**src/rtl/div_pkg.sv**
```systemverilog
// Shared definitions for the restoring divider: FSM state encoding and counter sizing.
package div_pkg;

    typedef enum logic [1:0] {
        S_IDLE = 2'd0,
        S_RUN  = 2'd1,
        S_FIX  = 2'd2,
        S_DONE = 2'd3
    } state_t;

    localparam int DEF_WIDTH = 4;
    localparam int DEF_CNT_W = $clog2(DEF_WIDTH + 1);

    function automatic int cnt_width(input int w);
        return $clog2(w + 1);
    endfunction

endpackage

```
**src/rtl/addsub_n.sv**
```systemverilog
// N-bit adder/subtractor: b is XOR-conditioned by as, which also feeds the carry-in.
module addsub_n #(
    parameter int N = 5
) (
    input  logic [N-1:0] a,
    input  logic [N-1:0] b,
    input  logic         as,
    output logic [N-1:0] s,
    output logic         cout
);

    logic [N:0] sum;

    assign sum  = {1'b0, a} + {1'b0, b ^ {N{as}}} + {{N{1'b0}}, as};
    assign s    = sum[N-1:0];
    assign cout = sum[N];

endmodule

```
**src/rtl/restoring_div.sv**
```systemverilog
// Multi-cycle restoring divider with start/done handshake.
// Define DIV_SIGNED_EN for two's-complement operands (adds the FIX sign-correction state).
module restoring_div
    import div_pkg::*;
#(
    parameter int WIDTH = DEF_WIDTH
) (
    input  logic             clk,
    input  logic             rst_n,
    input  logic             start,
    input  logic [WIDTH-1:0] dividend,
    input  logic [WIDTH-1:0] divisor,
    output logic             busy,
    output logic             done,
    output logic [WIDTH-1:0] quotient,
    output logic [WIDTH-1:0] remainder,
    output logic             div_by_zero
);

    localparam int CW = cnt_width(WIDTH);

    state_t           state, state_next;
    logic [CW-1:0]    cnt;
    logic [WIDTH-1:0] quo_acc, rem_acc, dsr;
    logic [WIDTH-1:0] dividend_mag, divisor_mag;
    logic [WIDTH-1:0] quo_next, rem_next;
    logic [WIDTH:0]   rem_shift, trial, zero_ext;
    logic             trial_cout;
    logic             last_iter;

    assign zero_ext  = '0;
    assign rem_shift = {rem_acc, quo_acc[WIDTH-1]};
    // cout=1 means no borrow: the trial difference replaces the partial remainder
    assign quo_next  = {quo_acc[WIDTH-2:0], trial_cout};
    assign rem_next  = trial_cout ? trial[WIDTH-1:0] : rem_shift[WIDTH-1:0];
    assign last_iter = (cnt == CW'(1));

`ifdef DIV_SIGNED_EN
    logic             neg_q, neg_r;
    logic [WIDTH:0]   as_a, as_b, rem_neg;
    logic             rem_neg_cout;
    logic [WIDTH-1:0] q_fix, r_fix;
    logic             unused_bits;

    function automatic logic [WIDTH-1:0] magnitude(input logic [WIDTH-1:0] v);
        return v[WIDTH-1] ? (~v + WIDTH'(1)) : v;
    endfunction

    assign dividend_mag = magnitude(dividend);
    assign divisor_mag  = magnitude(divisor);

    // The trial subtractor doubles as the quotient negator during FIX
    always_comb begin
        as_a = rem_shift;
        as_b = {1'b0, dsr};
        if (state == S_FIX) begin
            as_a = zero_ext;
            as_b = {1'b0, quo_acc};
        end
    end

    addsub_n #(.N(WIDTH + 1)) u_trial (
        .a    (as_a),
        .b    (as_b),
        .as   (1'b1),
        .s    (trial),
        .cout (trial_cout)
    );

    addsub_n #(.N(WIDTH + 1)) u_rem_neg (
        .a    (zero_ext),
        .b    ({1'b0, rem_acc}),
        .as   (1'b1),
        .s    (rem_neg),
        .cout (rem_neg_cout)
    );

    assign q_fix       = neg_q ? trial[WIDTH-1:0] : quo_acc;
    assign r_fix       = neg_r ? rem_neg[WIDTH-1:0] : rem_acc;
    assign unused_bits = ^{rem_neg[WIDTH], rem_neg_cout};
`else
    logic unused_bits;

    assign dividend_mag = dividend;
    assign divisor_mag  = divisor;

    addsub_n #(.N(WIDTH + 1)) u_trial (
        .a    (rem_shift),
        .b    ({1'b0, dsr}),
        .as   (1'b1),
        .s    (trial),
        .cout (trial_cout)
    );

    assign unused_bits = trial[WIDTH];
`endif

    always_comb begin
        state_next = state;
        case (state)
            S_IDLE: if (start) state_next = (divisor == '0) ? S_DONE : S_RUN;
            S_RUN: begin
                if (last_iter) begin
`ifdef DIV_SIGNED_EN
                    state_next = S_FIX;
`else
                    state_next = S_DONE;
`endif
                end
            end
            S_FIX:   state_next = S_DONE;
            S_DONE:  state_next = S_IDLE;
            default: state_next = S_IDLE;
        endcase
    end

    assign busy = (state == S_RUN) || (state == S_FIX);
    assign done = (state == S_DONE);

    // Working registers carry no reset; they are always loaded on an accepted start
    always_ff @(posedge clk) begin
        if (state == S_IDLE && start) begin
            quo_acc <= dividend_mag;
            rem_acc <= '0;
            dsr     <= divisor_mag;
`ifdef DIV_SIGNED_EN
            neg_q   <= dividend[WIDTH-1] ^ divisor[WIDTH-1];
            neg_r   <= dividend[WIDTH-1];
`endif
        end else if (state == S_RUN) begin
            quo_acc <= quo_next;
            rem_acc <= rem_next;
        end
    end

    always_ff @(posedge clk or negedge rst_n) begin
        if (!rst_n) begin
            state       <= S_IDLE;
            cnt         <= '0;
            quotient    <= '0;
            remainder   <= '0;
            div_by_zero <= 1'b0;
        end else begin
            state <= state_next;
            case (state)
                S_IDLE: begin
                    if (start) begin
                        cnt         <= CW'(WIDTH);
                        div_by_zero <= 1'b0;
                        if (divisor == '0) begin
                            quotient    <= '1;
                            remainder   <= dividend;
                            div_by_zero <= 1'b1;
                        end
                    end
                end
                S_RUN: begin
                    cnt <= cnt - CW'(1);
`ifndef DIV_SIGNED_EN
                    if (last_iter) begin
                        quotient  <= quo_next;
                        remainder <= rem_next;
                    end
`endif
                end
`ifdef DIV_SIGNED_EN
                S_FIX: begin
                    quotient  <= q_fix;
                    remainder <= r_fix;
                end
`endif
                default: ;
            endcase
        end
    end

endmodule

```
**config.mk**
```make
export PLATFORM = ihp-sg13g2
export DESIGN_NAME = restoring_div
export DESIGN_NICKNAME = d
export VERILOG_FILES = /design/src/rtl/div_pkg.sv /design/src/rtl/addsub_n.sv /design/src/rtl/restoring_div.sv
export SDC_FILE = /design/constraint.sdc
export NUM_CORES = 1
export LEC_CHECK = 0
export BUFFER_PORTS_ARGS = -buffer_cell sg13g2_buf_2
export CAP_MARGIN = 20
export CELL_PAD_IN_SITES_DETAIL_PLACEMENT = 1
export CELL_PAD_IN_SITES_GLOBAL_PLACEMENT = 2
export CORE_ASPECT_RATIO = 1.75
export CORE_MARGIN = 25
export CORE_UTILIZATION = 30
export DETAILED_ROUTE_END_ITERATION = 16
export MAX_ROUTING_LAYER = Metal4
export PLACE_DENSITY_LB_ADDON = 0.1
export RECOVER_POWER = 100
export SYNTH_ARGS = -nofsm -noshare
export SYNTH_HDL_FRONTEND = slang
export SYNTH_SLANG_ARGS = --single-unit
```
**constraint.sdc**
```tcl
create_clock -name clk -period 3.37 [get_ports clk]
set_input_delay 0.674 -clock clk [delete_from_list [all_inputs] [get_ports clk]]
set_output_delay 0.674 -clock clk [all_outputs]
set_load 0.02 [all_outputs]
```
==> results_dict.tcl, run 1 <==
set metrics [dict create \
    synth_top_area_cell "dfrbpq_1" \
    cts_tree "done" \
    worstPathArrival_ns 1.72 \
    multi_input_area_um2 1070 \
    ys_seq_area_share_pct 51.2 \
    outcome "completed" \
    p_int_w 0.000903 \
    seqPwrFrac_pct 51.6 \
    clock_latency_ns 0.20 \
    drt_pre_antenna_iters 4 \
    syn_avg_cell_area_um2 15.9 \
    die_h_um 171 \
    fp.coreArea_um2 7990 \
    clock_path_buffers 2 \
    r2r_end "remainder[0]" \
    synthCells 157 \
    min_path_cells 2 \
    synth_area_leaders "dfrbpq_1 51%, nand2_1 6.4%, a22oi_1 4.8%" \
    htreeDepth 2 \
    via_per_inst 5.76 \
    cpMaxStageDelayCell "a21oi_1" \
    row_count 31 \
    pin_count 22 \
    fin_nets 208 \
    synthFlopType "dfrbpq_1" \
    ys_ff_latch 26 \
    setup_viol 0 \
    grt_pass1_vias 1270 \
    grt_max_degree 9 \
    fin_crit_ns 1.64 \
    drc_errors 0 \
    hpwl_mm 4.53 \
    synth_top_area_share_pct 51.2 \
    clkPwrFrac_pct 9.1 \
    hp-class "flop to flop" \
    slew_viol_final 0 \
    yosys_warnings 1 \
    fin_skew_ns 0.00505 \
    ff2ff_setup_slack_ns 1.83 \
    drt_wl_total_mm 5.50 \
    synth_most_common_cell "dfrbpq_1" \
    postCtsHoldBufs 0 \
    final.setup.tns_ns 0 \
    slew_headroom_pct 84.8 \
    drtAntennaViolNets 0 \
    hold_violations 0 \
    io_buffers 21 \
    hp-start "quotient[1]" \
    clkTransAtPathRegs_ns 0.05 \
    required_ns 3.45 \
    synth_commonest_cells "26 x dfrbpq_1, 22 x nand2_1, 19 x inv_1, 13 x nor2_1, 12 x a21oi_1" \
    fillCellCount 612 \
    grt-ovfl-total 0 \
    path_max_fanout 8 \
    max_stage_delay_ns 0.26 \
    hold_end "quotient[1]" \
    taps 0 \
    worstSetupPathType "input pin to flop" \
    area_delta_synth_final_pct 13.1 \
    p_leak_nw 312 \
    drive_gt1_share_pct 8.63 \
    critPathLaunchType "input pin" \
    crit_top_cell "buf_1" \
    postLayoutCoreUtil_pct 35.3 \
    root_buffer "buf_4" \
    cp.buffers_inverters 3 \
    grt_usage_pct 5.60 \
    initial_core_util_pct 31.2 \
    rsz0062_at_grt "false" \
    worstRegToRegCells 6 \
    power_frac_comb_pct 39.3 \
    period_share_pct 48.8 \
    cts_made_buffers 5 \
    die_x_um 119 \
    postCtsSetupBuffers 0 \
    post_cts_resized 0 \
    critPathTopFamily "buffers and inverters" \
    routedWlPerCell_um 27.9 \
    syn_area_um2 2490 \
    worst_pin_slew_ns 0.382 \
    max_freq_mhz 608 \
    drtIter0Drc 24 \
    antenna_found_initial 0 \
    cp-end-kind "flop" \
    synth_cell_types 28 \
    path_cells "buf_1, and2_1, buf_1, a21oi_1, buf_1, a21oi_1, a22oi_1" \
    drv_fanout 0 \
    drv_cap 0 \
    r2r-start "state[1]" \
    gp_congestion 0.585 \
    vias 1134 \
    vdd_drop_max_v 0.00248 \
    p_sw_w 0.000478 \
    p_per_area_nw_per_um2 490 \
    die-area_um2 20300 \
    antenna_cells 0 \
    switching_share_pct 34.6 \
    regArea_um2 1270 \
    clock_sinks 26 \
    grt_pass1_wl_mm 8.74 \
]
-- how the worst max path moves through the flow --
stage,from,to,slack (ns),cells after the start
CTS,start,remainder[0],1.74,7
detailed placement,start,remainder[0],1.52,7
global placement,start,remainder[0],1.60,7
global route,start,remainder[0],1.61,7
floorplan,divisor[2],remainder[0],1.96,5
finish,start,remainder[0],1.73,7
-- power by group through the flow --
| stage | Combinational [W] | Sequential [W] | Clock [W] |
|---|---|---|---|
| finish | 0.000543 | 0.000713 | 0.000126 |
| global route | 0.000615 | 0.000732 | 0.000139 |
| CTS | 0.000570 | 0.000716 | 0.000130 |
| detailed placement | 0.000567 | 0.000721 | 0 |
| global placement | 0.000557 | 0.000716 | 0 |
| floorplan | 0.000378 | 0.000715 | 0 |
-- worst reg2reg max path: stages (launching register included) --
cell      delay [ns]
dfrbpq_1        0.23
nand2b_2        0.23
nor4_2          0.34
a21oi_1         0.26
buf_1           0.18
a21oi_1         0.10
a22oi_1         0.07
-- per-stage QoR --
stage,hold WS (ns),instances,area (um2),setup slack (ns),total power [W]
after CTS,0.299,197,2850,1.74,0.00142
after global routing,0.307,197,2820,1.61,0.00149
after global placement,0.277,190,2770,1.60,0.00127
final,0.290,197,2820,1.73,0.00138
after floorplan,0.277,168,2570,1.96,0.00109
after detailed placement,0.285,190,2770,1.52,0.00129
-- flip-flops by register name, indices dropped and copies added (netlist names) --
| signal | cells |
|---|---|
| state | 2 |
| dsr | 4 |
| cnt | 3 |
| quo_acc | 4 |
| rem_acc | 4 |
| remainder | 4 |
| div_by_zero | 1 |
| quotient | 4 |
-- layout by cell type, fill, tap and decap left out --
| cell | count |
|---|---|
| a221oi_1 | 2 |
| or3_1 | 1 |
| nor4_1 | 3 |
| inv_1 | 21 |
| and4_1 | 1 |
| a22oi_1 | 11 |
| o21ai_1 | 11 |
| buf_2 | 7 |
| nor2_1 | 13 |
| or2_2 | 1 |
| and2_1 | 3 |
| nor3_1 | 5 |
| nand2b_1 | 4 |
| nor2b_1 | 2 |
| dfrbpq_1 | 26 |
| xor2_1 | 1 |
| buf_4 | 5 |
| nand3b_1 | 1 |
| mux2_1 | 5 |
| a21o_1 | 3 |
| nand2b_2 | 2 |
| buf_1 | 18 |
| a21oi_1 | 12 |
| xnor2_1 | 3 |
| or3_2 | 1 |
| nor4_2 | 1 |
| tiehi | 12 |
| nand2_1 | 22 |
-- area by class of cell --
| type | instances | share of cell area (%) |
|---|---|---|
| repair buffers | 25 | 6.89 |
| clock buffers | 5 | 2.58 |
| multi-input cells | 108 | 38.1 |
| clock inverters | 2 | 0.387 |
| tie cells | 12 | 3.09 |
| flip-flops and latches | 26 | 45.2 |
| inverters | 19 | 3.67 |
-- layer usage --
| metal | up-vias | part of all wire [%] | global-route usage (%) | routed length, um |
|---|---|---|---|---|
| Metal3 | 12 | 36 | 5.23 | 1990 |
| Metal1 | 626 | - | - | - |
| Metal5 | - | 0 | - | 0 |
| Metal4 | 0 | 1.4 | 0.164 | 77 |
| Metal2 | 496 | 62 | 11.5 | 3430 |
-- logic make-up after synthesis --
logic type             Yosys count  synth area share [%]
AO/OA/AOI/OAI                   39                  15.9
XOR/XNOR                         4                  2.33
multiplexers                     5                  3.64
buffers and inverters           22                  5.10
flip-flops                      26                  51.2
AND/OR/NAND/NOR                 60                  21.6
other                            1                 0.292
Power figures use the tool's default switching activity.
==> run 2: changes to the inputs <==
==> constraint.sdc (replaced) <==
create_clock -name clk -period 1.45 [get_ports clk]
set_input_delay 0.29 -clock clk [delete_from_list [all_inputs] [get_ports clk]]
set_output_delay 0.29 -clock clk [all_outputs]
set_load 0.02 [all_outputs]
==> results_dict.tcl, run 2 (same netlist as run 1, synthesis figures left out) <==
set metrics [dict create \
    cp-end-kind "flop" \
    fin_nets 213 \
    p_leak_nw 313 \
    cpMaxStageDelayCell "a221oi_1" \
    slew_viol_final 0 \
    drc_errors 0 \
    grt_pass1_wl_mm 9.09 \
    die_x_um 119 \
    gp_congestion 0.580 \
    drtIter0Drc 14 \
    fin_skew_ns 0.00475 \
    setup_viol 0 \
    slew_headroom_pct 86.7 \
    die_h_um 171 \
    clkTransAtPathRegs_ns 0.05 \
    path_max_fanout 6 \
    design_power_total_w 0.00324 \
    fin_hold_ws_ns 0.259 \
    area_delta_synth_final_pct 14.4 \
    cts_tree "done" \
    drt_pre_antenna_iters 4 \
    htreeDepth 2 \
    p_per_area_nw_per_um2 1140 \
    r2r_end "remainder[3]" \
    period_share_pct 89.5 \
    worst_slack_ns 0.152 \
    hp-class "input pin to flop" \
    outcome "completed" \
    hpwl_mm 4.67 \
    grt-ovfl-total 0 \
    vias 1179 \
    drt_wl_total_mm 5.74 \
    via_per_inst 5.84 \
    worst_pin_slew_ns 0.333 \
    drtAntennaViolNets 0 \
    cp.buffers_inverters 0 \
    grt_pass1_vias 1312 \
    pin_count 22 \
    worstRegToRegCells 6 \
    routedWlPerCell_um 28.4 \
    clock_latency_ns 0.20 \
    rsz0062_at_grt "false" \
    wl_metal2_mm 3.62 \
    worstPathArrival_ns 1.39 \
    layout_common_cells "26 x dfrbpq_1, 22 x nand2_1, 21 x inv_1, 21 x buf_1, 13 x nor2_1" \
    io_buffers 21 \
    hp-start "divisor[1]" \
    grt_max_degree 9 \
    hold_end "dsr[1]" \
    clock_path_buffers 2 \
    clock_sinks 26 \
    drv_fanout 0 \
    hold_violations 0 \
    root_buffer "buf_4" \
    postCtsSetupBuffers 0 \
    max_freq_mhz 770 \
    dr_wl_metal4_um 33 \
    grt_usage_pct 5.89 \
    vdd_drop_max_v 0.00911 \
    fp.coreArea_um2 7990 \
    critPathTopFamily "compound AO/OA/AOI/OAI gates" \
    metal3WireLength_mm 2.09 \
    required_ns 1.54 \
    post_cts_resized 0 \
    cts_made_buffers 5 \
    ff2ff_setup_slack_ns 0.15 \
    antenna_found_initial 0 \
    postCtsHoldBufs 0 \
    drive_gt1_share_pct 8.91 \
    final_common_cell "dfrbpq_1" \
    row_count 31 \
    drv_cap 0 \
    min_path_cells 3 \
    initial_core_util_pct 31.2 \
    fin_crit_ns 1.30 \
    pre_cts_slack_ns 0.0485 \
    worstSetupPathType "flop to flop" \
    antenna_cells 0 \
    stdcell_count 202 \
    final.setup.tns_ns 0 \
    critPathLaunchType "flop" \
    taps 0 \
    r2r-start "dsr[0]" \
    path_cells "nand2b_1, a221oi_1, nor3_2, xnor2_1, mux2_1, a21o_1" \
    dp_cells 195 \
    max_stage_delay_ns 0.26 \
    die-area_um2 20300 \
]
-- run 2: metrics by stage --
stage | cell area, um2 | util [%]
2_1_floorplan | 2570 | -
3_3_place_gp | 2800 | 35.1
3_5_place_dp | 2800 | 35.1
4_1_cts | 2880 | 36.1
5_1_grt | 2850 | 35.6
6_report | 2850 | 35.6
-- run 2: layout make-up --
class	instances	area [um2]
tie cells	12	87.1
clock inverters	2	10.9
inverters	19	103
multi-input cells	108	1070
flip-flops and latches	26	1270
fillers	607	5140
repair buffers	30	234
clock buffers	5	72.6
-- run 2: layer usage --
metal | vias to the layer above | share of wire [%] | global-route usage (%)
Metal5 | - | 0 | -
Metal4 | 0 | 0.57 | 0
Metal3 | 2 | 36 | 5.37
Metal2 | 546 | 63 | 12.4
Metal1 | 631 | - | -
-- run 2: power breakdown --
group / internal, W / switching [W]
Sequential: 0.00145 / 0.000205
Combinational: 0.000536 / 0.000752
Clock: 0.000132 / 0.000171
Total: 0.00211 / 0.00113
-- run 2: how the worst max path moves through the flow --
stage                           from      endpoint  cells past startpoint
after floorplan           quo_acc[3]  remainder[3]                      6
after global placement    divisor[2]  remainder[1]                      5
after detailed placement  divisor[2]   quotient[3]                      5
after CTS                 quo_acc[3]  remainder[3]                      6
after global routing          dsr[0]  remainder[3]                      6
final                         dsr[0]  remainder[3]                      6
-- run 2: worst min-delay path: cells and delay by family --
family	cells	cell delay [ns]
AO/OA/AOI/OAI	1	0.04
buffers and inverters	1	0.06
AND/OR/NAND/NOR	1	0.03
